### config.mk
export PLATFORM = asap7
export DESIGN_NAME = pulse_width_decoder
export DESIGN_NICKNAME = d
export VERILOG_FILES = /design/src/rtl/pulse_pkg.sv /design/src/rtl/sync_chain.sv /design/src/rtl/pulse_width_decoder.sv
export SDC_FILE = /design/constraint.sdc
export NUM_CORES = 1
export LEC_CHECK = 0
export BUFFER_PORTS_ARGS = -buffer_cell BUFx3_ASAP7_75t_R
export CORE_MARGIN = 0.75
export CORE_UTILIZATION = 59
export CORNER = WC
export CTS_CLUSTER_DIAMETER = 8
export DETAILED_ROUTE_END_ITERATION = 10
export GPL_TIMING_DRIVEN = 0
export PLACE_DENSITY_LB_ADDON = 0.15
export SYNTH_ARGS = -nofsm -noshare
export SYNTH_HDL_FRONTEND = slang
export SYNTH_SLANG_ARGS = --single-unit
### constraint.sdc
# times in ps, capacitances in fF
create_clock -name in_clock -period 714 [get_ports in_clock]
set_input_delay 142.8 -clock in_clock [delete_from_list [all_inputs] [get_ports in_clock]]
set_output_delay 142.8 -clock in_clock [all_outputs]
set_load 2 [all_outputs]
### src/rtl/pulse_pkg.sv
// Shared definitions for the pulse link blocks (extender and width decoder).
package pulse_pkg;

    localparam int unsigned CNT_W_DEFAULT = 8;
    localparam int unsigned MIN_WIDTH_RST = 1;

    typedef enum logic {
        IDLE    = 1'b0,
        MEASURE = 1'b1
    } state_t;

endpackage

### src/rtl/sync_chain.sv
// Parameterised flop synchronizer with async active-low clear; STAGES=0 is a wire.
module sync_chain #(
    parameter int unsigned STAGES = 2
) (
    input  logic clk,
    input  logic rst_n,
    input  logic d,
    output logic q
);

    generate
        if (STAGES == 0) begin : g_bypass
            assign q = d;
        end else begin : g_flops
            logic [STAGES-1:0] ff;

            // Shift towards the MSB; the MSB is the synchronized output.
            always_ff @(posedge clk or negedge rst_n) begin
                if (!rst_n) begin
                    ff <= '0;
                end else begin
                    ff <= STAGES'({ff, d});
                end
            end

            assign q = ff[STAGES-1];
        end
    endgenerate

endmodule

### src/rtl/pulse_width_decoder.sv
// Measures the high time of each incoming pulse and emits one strobe per pulse,
// rejecting pulses shorter than a programmable minimum width as glitches.
module pulse_width_decoder
    import pulse_pkg::*;
#(
    parameter int unsigned CNT_W       = CNT_W_DEFAULT,
    parameter int unsigned SYNC_STAGES = 2
) (
    input  logic             in_clock,
    input  logic             in_reset_n,
    input  logic             in_set,
    input  logic [CNT_W-1:0] in_value,
    output logic             out_ack,
    input  logic             in_signal,
    output logic             out_valid,
    output logic [CNT_W-1:0] out_width,
    output logic             out_sat,
    output logic             out_glitch
);

    localparam logic [CNT_W-1:0] CNT_MAX = '1;

    logic             sig_s;
    state_t           state;
    state_t           state_n;
    logic [CNT_W-1:0] cnt;
    logic [CNT_W-1:0] cnt_n;
    logic [CNT_W-1:0] min_width;
    logic             valid_n;
    logic             glitch_n;
    logic             sat_n;
    logic [CNT_W-1:0] width_n;

    sync_chain #(
        .STAGES(SYNC_STAGES)
    ) u_sync (
        .clk  (in_clock),
        .rst_n(in_reset_n),
        .d    (in_signal),
        .q    (sig_s)
    );

    // Configuration register; a zero minimum is clamped to one cycle.
    always_ff @(posedge in_clock or negedge in_reset_n) begin
        if (!in_reset_n) begin
            min_width <= CNT_W'(MIN_WIDTH_RST);
            out_ack   <= 1'b0;
        end else begin
            out_ack <= in_set;
            if (in_set) begin
                min_width <= (in_value == '0) ? CNT_W'(1) : in_value;
            end
        end
    end

    // Next-state, counter and strobe decode.
    always_comb begin
        state_n  = state;
        cnt_n    = cnt;
        valid_n  = 1'b0;
        glitch_n = 1'b0;
        sat_n    = 1'b0;
        width_n  = '0;
        case (state)
            IDLE: begin
                if (sig_s) begin
                    cnt_n   = CNT_W'(1);
                    state_n = MEASURE;
                end
            end
            MEASURE: begin
                if (sig_s) begin
                    if (cnt != CNT_MAX) begin
                        cnt_n = cnt + CNT_W'(1);
                    end
                end else begin
                    // Evaluation edge: counter holds the full width, saturation is sticky at max.
                    state_n = IDLE;
                    cnt_n   = '0;
                    if (cnt >= min_width) begin
                        valid_n = 1'b1;
                        width_n = cnt;
                        sat_n   = (cnt == CNT_MAX);
                    end else begin
                        glitch_n = 1'b1;
                    end
                end
            end
        endcase
    end

    always_ff @(posedge in_clock or negedge in_reset_n) begin
        if (!in_reset_n) begin
            state      <= IDLE;
            cnt        <= '0;
            out_valid  <= 1'b0;
            out_glitch <= 1'b0;
            out_sat    <= 1'b0;
            out_width  <= '0;
        end else begin
            state      <= state_n;
            cnt        <= cnt_n;
            out_valid  <= valid_n;
            out_glitch <= glitch_n;
            out_sat    <= sat_n;
            out_width  <= width_n;
        end
    end

endmodule

==> results by group, run 1 <==
Timing
  – Minimum clock period: ~450 ps
  – Tightest Pin Transition: 137 ps
  – Max Slew Vio Count: 0
  – Total negative setup slack: 0 ps
  – Worst Skew: ~9.6 ps
  – Final Worst Setup Slack: 262 ps
  – RSZ-0062 raised after global routing: false
  – Max Clock Freq: ~2200 MHz
  – Setup violations, final: 0
  – Fin. Hold Viols: 0
  – Slew HR: between 50 and 60%
  – Final hold slack: between 60 and 70 ps
  – Final worst-path cycle share: a little over three fifths

Logic synthesis
  – Avg Inst Size Synth: 0.149 um2
  – Top cells by area, synth: DFFASRHQNx1 (53%), AO21x1 (5.5%), OA211x2 (5.2%)
  – Cell area after synthesis: 22.3 um2
  – Yosys top cell area share: 52.6%
  – Synth Register Bits: 31
  – Total of warnings raised by yosys: 1
  – Post-synth top area cell: DFFASRHQNx1
  – Unique masters post-synth: 28
  – Sequential share of the synthesized area: between 50% and 60%
  – Cells after Synth: 150

Power
  – Sw Pwr: 0.0204 mW
  – Pleak: 296 nW
  – Net Sw Frac: 28.0%
  – Clk network pwr share: 45.0%
  – Worst IR Drop VDD: 0.955 mV
  – Seq pwr share: between 40% and 50%
  – Power Dens Cells: around 2600 nW/um2
  – Pint: approximately 0.052 mW
  – Combinational share of power: 13.4%
  – Design Power: slightly above 0.07 mW

Placement
  – Pre-CTS setup slack: between 200 and 300 ps
  – Buffers added on ports: 23
  – Cells after DPL: roughly 250
  – Routability cong.: about 0.52
  – DP Area: ~27 um2
  – DP HPWL: 266 um

Die
  – Initial core utilization: roughly 60%
  – Die area: roughly 60 um2
  – I/O Pins: 24
  – Die X-Extent: roughly 7.7 um
  – Die height: 7.65 um
  – Row count: 22
  – Core ar.: 36.2 um2

Setup path
  – R2R Path Start: cnt[0]
  – CP max-delay cell: DFFASRHQNx1
  – Worst EP arrival: between 500 and 600 ps
  – Required @ worst endpoint: between 700 and 800 ps
  – Critical path cell sequence: OR4x2 -> OR5x2 -> OA21x2 -> AO21x2 -> NAND2x2
  – CP delay by family, top: simple AND/OR/NAND/NOR gates
  – R2R setup slack: 262 ps
  – Worst-path maximum fanout: 7
  – CP startpoint kind: flop
  – Buf/Inv on CP: 0
  – Worst Reg-to-Reg Cells: 5
  – Crit Path Category: reg -> reg
  – RR Endpoint: cnt[2]
  – Max incr delay on CP: between 100 and 150 ps
  – Crit end category: flop

Cells and area
  – Commonest non-fill, non-tap cells in the layout: DFFASRHQNx1 (31), TIEHIx1 (31), INVx1 (26)
  – Post-route design area: between 20 and 30 um2
  – # diodes: 0
  – Area Overhead vs Synth: 25.0%
  – Layout net count: approximately 220
  – Final non-filler cell total: around 260
  – Final core utilization: 77.0%
  – Ratio of cells with drive above 1 in the final layout: between 30% and 40%

Detailed routing
  – WL final: between 300 and 400 um
  – Antenna Nets Post-Route: 0
  – Top layer in use: M5
  – Iteration-0 DRC Markers: between 50 and 60
  – DR WL M4: between 20 and 30 um
  – Routed WL per cell: about 1.3 um
  – Wl on M2: ~120 um
  – Vias per cell: between 5 and 6
  – M3 WL post-DR: between 150 and 200 um
  – Drt pass-1 iters: 2
  – DRC: 0
  – Routed vias: about 1500

Clocking
  – Clock tree sinks: 31
  – Max clock buf depth: 2
  – Latest clock arrival within the worst-skew pair: between 70 and 80 ps
  – CTS buffer count: 5
  – Number of post-CTS setup repair buffers: 0
  – CTS tree: done
  – H-tree depth: 2
  – Hold bufs inserted after CTS: 0
  – Root Driver: BUFx2
  – Post-cts resize count: 0
  – Worst-path clk slew: between 40 and 50 ps

Run status
  – Status: complete, no violations

Global routing
  – Largest net degree at the start of global routing: 32
  – All-Layer GR Usage: 7.93%
  – First-pass GRT wire length: between 500 and 600 um
  – Vias in the first global route: about 1400
  – Gr ovfl total: 0

Worst hold path
  – Hold Path Stages: 1
  – Worst min path class: in -> reg
  – Hold Path Sink: out_ack
  – Hold path startpoint: in_set

Run
  – Max Cap Violations: 0
-- power groups by stage --
stage	registers, mW	clock network, mW	logic, mW
finish	0.0302	0.0327	0.00978
global route	0.0304	0.0343	0.0104
CTS	0.0302	0.0330	0.00978
detailed placement	0.0311	0	0.00973
global placement	0.0310	0	0.00951
floorplan	0.0308	0	0.00688
-- routing by layer --
layer	GRT usage [%]	up-vias
M1	-	583
M2	15.6	788
M3	17.2	80
M4	2.73	19
M5	3.11	0
M6	0	0
M7	0	-
-- how the worst max path moves through the flow --
stage	slack (ps)	startpoint	to	cells after the start
after global routing	254	cnt[1]	cnt[2]	5
after floorplan	279	cnt[0]	cnt[2]	5
after global placement	265	cnt[0]	cnt[2]	5
after detailed placement	264	cnt[0]	cnt[2]	5
after CTS	262	cnt[0]	cnt[2]	5
final	262	cnt[0]	cnt[2]	5
-- cell usage after synthesis --
cell type	count
OA211x2	10
OA21x2	7
OA22x2	2
NAND2x1	4
BUFx3	1
NAND2x2	1
NOR3x1	1
MAJx2	1
OR4x2	2
DFFASRHQNx1	31
OR5x2	2
AND4x1	1
TIEHIx1	1
AO32x1	1
INVx1	26
NOR2x1	8
BUFx2	12
AO22x1	2
OR4x1	2
OAI21x1	4
AO21x2	1
OAI22x1	1
OR2x2	3
XNOR2x2	4
AOI21x1	2
OR3x1	3
AO21x1	14
AND3x1	3
-- registers in the layout (all words and copies together), names as in the netlist --
name and cells:
out_valid 1, out_glitch 1, cnt 8, u_sync.g_flops.ff 2
out_ack 1, out_sat 1, min_width 8, state 1
out_width 8
-- cell families (layout without fill, tap and decap cells) --
family,after synthesis,count (layout),share of synthesized area [%]
AND/OR/NAND/NOR,30,30,13.2
AO/OA/AOI/OAI,44,44,21.1
other,1,31,0.196
adder cells (fa/ha/maj),1,1,0.587
flip-flops,31,31,52.6
XOR/XNOR,4,4,2.87
buffers and inverters,39,70,9.40
-- final cells by class --
type,count,area [um2]
sequential,31,11.8
multi-input combinational,79,8.44
fill,191,8.33
timing repair buffer,23,2.01
tie,31,1.36
tap,44,1.28
inverter,26,1.14
clock buffer,8,0.977
buffer,13,0.962
(Power assumes the default switching activity.)
==> run 2, diff against run 1 <==
--- a/config.mk
+++ b/config.mk
@@ -7,7 +7,7 @@
 export LEC_CHECK = 0
 export BUFFER_PORTS_ARGS = -buffer_cell BUFx3_ASAP7_75t_R
 export CORE_MARGIN = 0.75
-export CORE_UTILIZATION = 59
+export CORE_UTILIZATION = 57
 export CORNER = WC
 export CTS_CLUSTER_DIAMETER = 8
 export DETAILED_ROUTE_END_ITERATION = 10
==> constraint.sdc (replaced) <==
# times in ps, capacitances in fF
create_clock -name in_clock -period 420 [get_ports in_clock]
set_input_delay 84 -clock in_clock [delete_from_list [all_inputs] [get_ports in_clock]]
set_output_delay 84 -clock in_clock [all_outputs]
set_load 2 [all_outputs]
==> run 2 against run 1 <==
Net effect: combinational power up 83%; maximum frequency up 9.0%; first-iteration DRC count down 24%; setup slack worse by 260 ps; wire length up 3.0%; clock power up 29%; critical path depth unchanged; sequential share of layout area down 0.44 points; largest cell class unchanged; highest routed layer unchanged.
==> results by group, run 2 (synthesis results as in run 1) <==
Power
  – Sw Pwr: 0.0336 mW (+65%)
  – Clk network pwr share: 37.9% (-7.1 points)
  – Worst IR Drop VDD: 1.36 mV (+43%)
  – Power Dens Cells: 3940 nW/um2 (+51%)
  – Pleak: 301 nW (+1.5%)
  – Pint: 0.0772 mW (+48%)
  – Net Sw Frac: 30.3% (+2.2 points)
  – Seq pwr share: 46.0% (+4.4 points)
  – Combinational share of power: 16.1% (+2.7 points)

Die
  – I/O Pins: 24 (unchanged)
  – Die X-Extent: 7.76 um (+1.4%)
  – Row count: 22 (unchanged)
  – Initial core utilization: 60.6% (-1.1 points)
  – Die height: 7.76 um (+1.4%)
  – Core ar.: 36.9 um2 (+1.8%)
  – Die area: 60.2 um2 (+2.8%)

Timing
  – Fin. Hold Viols: 0 (unchanged)
  – Setup violations, final: 0 (unchanged)
  – Minimum clock period: 415 ps (-37.2 ps)
  – Worst Skew: 5.84 ps (-3.75 ps)
  – Final worst-path cycle share: 98.7% (+35 points)
  – Max Clock Freq: 2410 MHz (+9.0%)
  – RSZ-0062 raised after global routing: false
  – Max Slew Vio Count: 0 (unchanged)
  – Slew HR: 56.4% (-0.71 points)
  – Tightest Pin Transition: 140 ps (+2.28 ps)

Global routing
  – All-Layer GR Usage: 8.02% (+0.092 points)
  – Largest net degree at the start of global routing: 32 (unchanged)
  – Gr ovfl total: 0 (unchanged)
  – Vias in the first global route: 1468 (+4.2%)
  – First-pass GRT wire length: 609 um (+3.7%)

Cells and area
  – # diodes: 0 (unchanged)
  – Commonest non-fill, non-tap cells in the layout: DFFASRHQNx1 (31), TIEHIx1 (31), BUFx2 (25), BUFx3 (25), INVx1 (24)
  – Final non-filler cell total: 262 (+2.7%)
  – Multi-input gate area: 8.44 um2 (unchanged)
  – Post-route design area: 28.2 um2 (+1.0%)
  – Fillers: 171 (-10%)
  – Registers with the most flip-flops: cnt x8, min_width x8, out_width x8
  – Layout net count: 229 (+3.2%)
  – Ratio of cells with drive above 1 in the final layout: 39.4% (+3.0 points)
  – Register area: 11.8 um2 (unchanged)
  – Area Overhead vs Synth: 26.3%

Placement
  – DP HPWL: 265 um (-0.26%)
  – DP Area: 26.9 um2 (unchanged)
  – Routability cong.: 0.525 (+0.44%)
  – Buffers added on ports: 23 (unchanged)
  – Cells after DPL: 247 (unchanged)

Setup path
  – Worst-path maximum fanout: 4 (-3)
  – Max incr delay on CP: 113 ps (-5 ps)
  – Crit Path Category: reg -> reg
  – CP max-delay cell: DFFASRHQNx1
  – Worst EP arrival: 466 ps (-37 ps)
  – CP delay by family, top: simple AND/OR/NAND/NOR gates
  – Buf/Inv on CP: 0 (unchanged)
  – Required @ worst endpoint: 471 ps (-294 ps)
  – Critical path cell sequence: OR4x2 -> OR5x2 -> OA21x2 -> AO21x2 -> NAND2x2
  – Crit end category: flop
  – CP startpoint kind: flop

Clocking
  – Clock tree sinks: 31 (unchanged)
  – Root Driver: BUFx2
  – Max clock buf depth: 2 (unchanged)
  – CTS tree: done
  – CTS buffer count: 5 (unchanged)
  – Worst-path clk slew: 42 ps (-5 ps)
  – Latest clock arrival within the worst-skew pair: 74 ps (-3 ps)
  – H-tree depth: 2 (unchanged)

Detailed routing
  – Iteration-0 DRC Markers: 41 (-24%)
  – Routed vias: 1514 (+3.0%)
  – Antenna Nets Post-Route: 0 (unchanged)
  – DRC: 0 (unchanged)
  – DR WL M4: 34 um (+31%)
  – Drt pass-1 iters: 2 (unchanged)
  – WL final: 348 um (+3.0%)
  – Routed WL per cell: 1.33 um (+0.21%)
  – Vias per cell: 5.78 (+0.24%)
  – Wl on M2: 114 um (-4.2%)
  – M3 WL post-DR: 189 um (+4.4%)

Run
  – Max Cap Violations: 0 (unchanged)

Worst hold path
  – Worst min path class: in -> reg

Run status
  – Status: complete, no violations
## run 2: metrics by stage
stage | total power, mW | util (%) | setup slack, ps | hold slack (ps) | TNS (ps)
6_report | 0.111 | 76.5 | 5.37 | 8.76 | 0
5_1_grt | 0.115 | 76.5 | 0.341 | 3.92 | 0
4_1_cts | 0.111 | 76.0 | 9.49 | 0.673 | 0
3_5_place_dp | 0.0691 | 73.0 | -17.8 | 69.8 | -45.3
3_3_place_gp | 0.0686 | 73.0 | -15.5 | 68.1 | -28.6
2_1_floorplan | 0.0639 | - | -2.07 | 41.2 | -2.07
## run 2: metal layers
| metal | share of wire, % | global-route usage [%] | up-vias |
|---|---|---|---|
| M7 | 0 | 0 | - |
| M5 | 2.9 | 2.98 | 0 |
| M4 | 9.8 | 2.54 | 16 |
| M2 | 33 | 15.8 | 806 |
| M1 | - | - | 597 |
| M3 | 54 | 17.7 | 95 |
| M6 | 0 | 0 | 0 |
## run 2: what timing repair did
action,4_1_cts,5_1_grt
hold buffers,0,1
pin swaps,1,1
gates resized for setup,0,2
setup buffers,5,1
endpoints found under the setup margin,12,8
endpoints found under the hold margin,0,1
## run 2: cell type report
class | instances | area share [%]
plain buffers | 13 | 3.41
repair buffers | 30 | 8.99
multi-input cells | 79 | 29.9
flip-flops and latches | 31 | 41.7
inverters | 26 | 4.13
well taps | 44 | 4.55
tie cells | 31 | 4.81
clock buffers | 8 | 2.53
## run 2: path summary, 6_finish.rpt
| check | start | to | slack [ps] | depth (start not counted) |
|---|---|---|---|---|
| max | cnt[0] | cnt[2] | 5 | 5 |
| min | in_set | out_ack | 9 | 1 |
| max reg2reg | cnt[0] | cnt[2] | 5 | 5 |
| min reg2reg | u_sync.g_flops.ff[0] | u_sync.g_flops.ff[1] | 69 | 1 |
| max in group asynchronous | in_reset_n | min_width[0] | 328 | 1 |
| min in group asynchronous | in_reset_n | out_ack | 20 | 1 |
## run 2: power groups by stage
stage                     Clock, mW  Combinational, mW  Sequential [mW]
after CTS                    0.0425             0.0175           0.0510
final                        0.0421             0.0179           0.0511
after floorplan                   0             0.0116           0.0523
after global placement            0             0.0160           0.0527
after detailed placement          0             0.0164           0.0528
after global routing         0.0448             0.0189           0.0514
==> run 3, diff against run 2 <==
--- a/config.mk
+++ b/config.mk
@@ -6,13 +6,16 @@
 export NUM_CORES = 1
 export LEC_CHECK = 0
 export BUFFER_PORTS_ARGS = -buffer_cell BUFx3_ASAP7_75t_R
+export CELL_PAD_IN_SITES_DETAIL_PLACEMENT = 1
+export CELL_PAD_IN_SITES_GLOBAL_PLACEMENT = 2
 export CORE_MARGIN = 0.75
-export CORE_UTILIZATION = 57
+export CORE_UTILIZATION = 39
 export CORNER = WC
 export CTS_CLUSTER_DIAMETER = 8
 export DETAILED_ROUTE_END_ITERATION = 10
 export GPL_TIMING_DRIVEN = 0
 export PLACE_DENSITY_LB_ADDON = 0.15
+export SLEW_MARGIN = 10
 export SYNTH_ARGS = -nofsm -noshare
 export SYNTH_HDL_FRONTEND = slang
 export SYNTH_SLANG_ARGS = --single-unit
==> run 3 against run 2 <==
Net effect: sequential share of layout area down 0.80 points; power up 2.8%; critical endpoint unchanged; hold slack better by 9.9 ps; sequential cell count unchanged; global-route usage down 1.6 points; non-clock buffer count up 3; first-iteration DRC count down 61%; critical path type unchanged; cell count up 4.6%.
==> results by group, run 3 (synthesis results as in run 1) <==
Setup path
  – R2R Path Start: cnt[0]
  – Crit path from: cnt[0]
  – Worst-path maximum fanout: 4 (unchanged)
  – Crit end category: flop
  – Crit Path Category: reg -> reg
  – Required @ worst endpoint: 472 ps (about the same)
  – Worst EP arrival: 463 ps (-3 ps)
  – CP startpoint kind: flop

Die
  – Row count: 27 (+23%)
  – Die X-Extent: 9.07 um (+17%)
  – Initial core utilization: 40.5% (-20 points)
  – Core ar.: 55.1 um2 (+49%)
  – I/O Pins: 24 (unchanged)
  – Die area: 82.2 um2 (+37%)
  – Die height: 9.07 um (+17%)

Cells and area
  – Commonest non-fill, non-tap cells in the layout: DFFASRHQNx1 (31), TIEHIx1 (31), BUFx2 (26)
  – # diodes: 0 (unchanged)
  – Layout net count: 232 (+1.3%)
  – Multi-input gate area: 8.44 um2 (unchanged)
  – Register area: 11.8 um2 (unchanged)
  – Area Overhead vs Synth: 28.8%
  – Ratio of cells with drive above 1 in the final layout: 40.5% (+1.0 points)
  – Registers with the most flip-flops: cnt x8, min_width x8, out_width x8
  – Fillers: 396 (+130%)

Detailed routing
  – Antenna Nets Post-Route: 0 (unchanged)
  – Routed vias: 1520 (+0.40%)
  – Iteration-0 DRC Markers: 16 (-61%)
  – Routed WL per cell: 1.37 um (+3.0%)
  – Drt pass-1 iters: 3 (+1)
  – Vias per cell: 5.55 (-4.0%)
  – WL final: 375 um (+7.8%)
  – DRC: 0 (unchanged)

Timing
  – Minimum clock period: 411 ps (-3.52 ps)
  – Worst Skew: 7.14 ps (+1.30 ps)
  – Max Slew Vio Count: 0 (unchanged)
  – Setup violations, final: 0 (unchanged)
  – Fin. Hold Viols: 0 (unchanged)
  – Final Worst Setup Slack: 8.89 ps (+3.52 ps)
  – Max Clock Freq: 2430 MHz (+0.86%)
  – Tightest Pin Transition: 141 ps (+1.37 ps)
  – Slew HR: 55.9% (-0.43 points)
  – RSZ-0062 raised after global routing: true
  – Total negative setup slack: 0 ps (unchanged)
  – Final worst-path cycle share: 97.9% (-0.84 points)

Power
  – Worst IR Drop VDD: 0.941 mV (-31%)
  – Power Dens Cells: 3970 nW/um2 (+0.82%)
  – Pleak: 307 nW (+2.1%)

Clocking
  – Max clock buf depth: 2 (unchanged)
  – Root Driver: BUFx2
  – Worst-path clk slew: 41 ps (about the same)
  – H-tree depth: 2 (unchanged)
  – CTS tree: done
  – Latest clock arrival within the worst-skew pair: 76 ps (+2 ps)
  – CTS buffer count: 5 (unchanged)
  – Clock tree sinks: 31 (unchanged)

Placement
  – Buffers added on ports: 23 (unchanged)
  – Routability cong.: 0.494 (-5.9%)
  – DP HPWL: 287 um (+8.3%)
  – Pre-CTS setup slack: -21.8 ps (-3.95 ps)

Global routing
  – All-Layer GR Usage: 6.46% (-1.6 points)
  – First-pass GRT wire length: 634 um (+4.1%)
  – Largest net degree at the start of global routing: 32 (unchanged)
  – Gr ovfl total: 0 (unchanged)
  – Vias in the first global route: 1476 (+0.54%)

Run
  – Max Cap Violations: 0 (unchanged)

Run status
  – Status: complete, no violations

Worst hold path
  – Worst min path class: in -> async
[run 3: cell count changes in the layout (fill, tap and decap cells not counted)]
cell / previous run / this run
BUFx2: 25 / 26
BUFx8: 0 / 1
INVx1: 24 / 23
INVx2: 2 / 3
[run 3: metal layers]
| layer | share of wire (%) | global-route usage [%] | wire length [um] |
|---|---|---|---|
| M6 | 0 | 0 | 0 |
| M7 | 0 | 0 | 0 |
| M5 | 3.7 | 3.09 | 14 |
| M2 | 35 | 12.3 | 132 |
| M3 | 52 | 13.7 | 196 |
| M4 | 8.3 | 2.43 | 31 |
[run 3: final timing paths]
| check | to | slack (ps) | cells after the start |
|---|---|---|---|
| max | cnt[2] | 9 | 5 |
| max in group asynchronous | min_width[0] | 327 | 1 |
| min in group in_clock | u_sync.g_flops.ff[0] | 28 | 2 |
| min | out_ack | 19 | 1 |
| min reg2reg | u_sync.g_flops.ff[1] | 68 | 1 |
| max reg2reg | cnt[2] | 9 | 5 |
[run 3: layout make-up]
type / instances / share of cell area [%]
Buffer: 13 / 3.35
Clock buffer: 7 / 2.58
Inverter: 26 / 4.11
Multi-Input combinational cell: 79 / 29.3
Sequential cell: 31 / 40.9
Tap cell: 54 / 5.47
Tie cell: 31 / 4.71
Timing Repair Buffer: 33 / 9.58
[run 3: what timing repair did]
action	CTS	global route
hold buffers	1	1
setup endpoints to repair	12	8
hold endpoints to repair	1	1
resized for setup	0	3
pin swaps	1	1
setup buffers	5	3
[run 3: metrics by stage]
step	instances	total power [mW]	area, um2	util, %	hold WS [ps]
final	274	0.114	28.8	52.2	18.7
after global routing	274	0.120	28.8	52.2	16.3
after CTS	270	0.115	28.4	51.6	3.33
after detailed placement	257	0.0693	27.2	49.4	70.2
after global placement	257	0.0689	27.2	49.4	68.0
after floorplan	180	0.0639	23.6	-	41.2
[run 3: power breakdown]
group	internal, mW	total (mW)	switching (mW)
combinational	0.00825	0.0178	0.00936
clock	0.0235	0.0453	0.0218
sequential	0.0482	0.0511	0.00285
total	0.0799	0.114	0.0340
[run 3: worst max-delay path: stages (launching register included)]
cell         delay [ps]
DFFASRHQNx1         112
OR4x2                76
OR5x2                93
OA21x2               48
AO21x2               44
NAND2x2              16
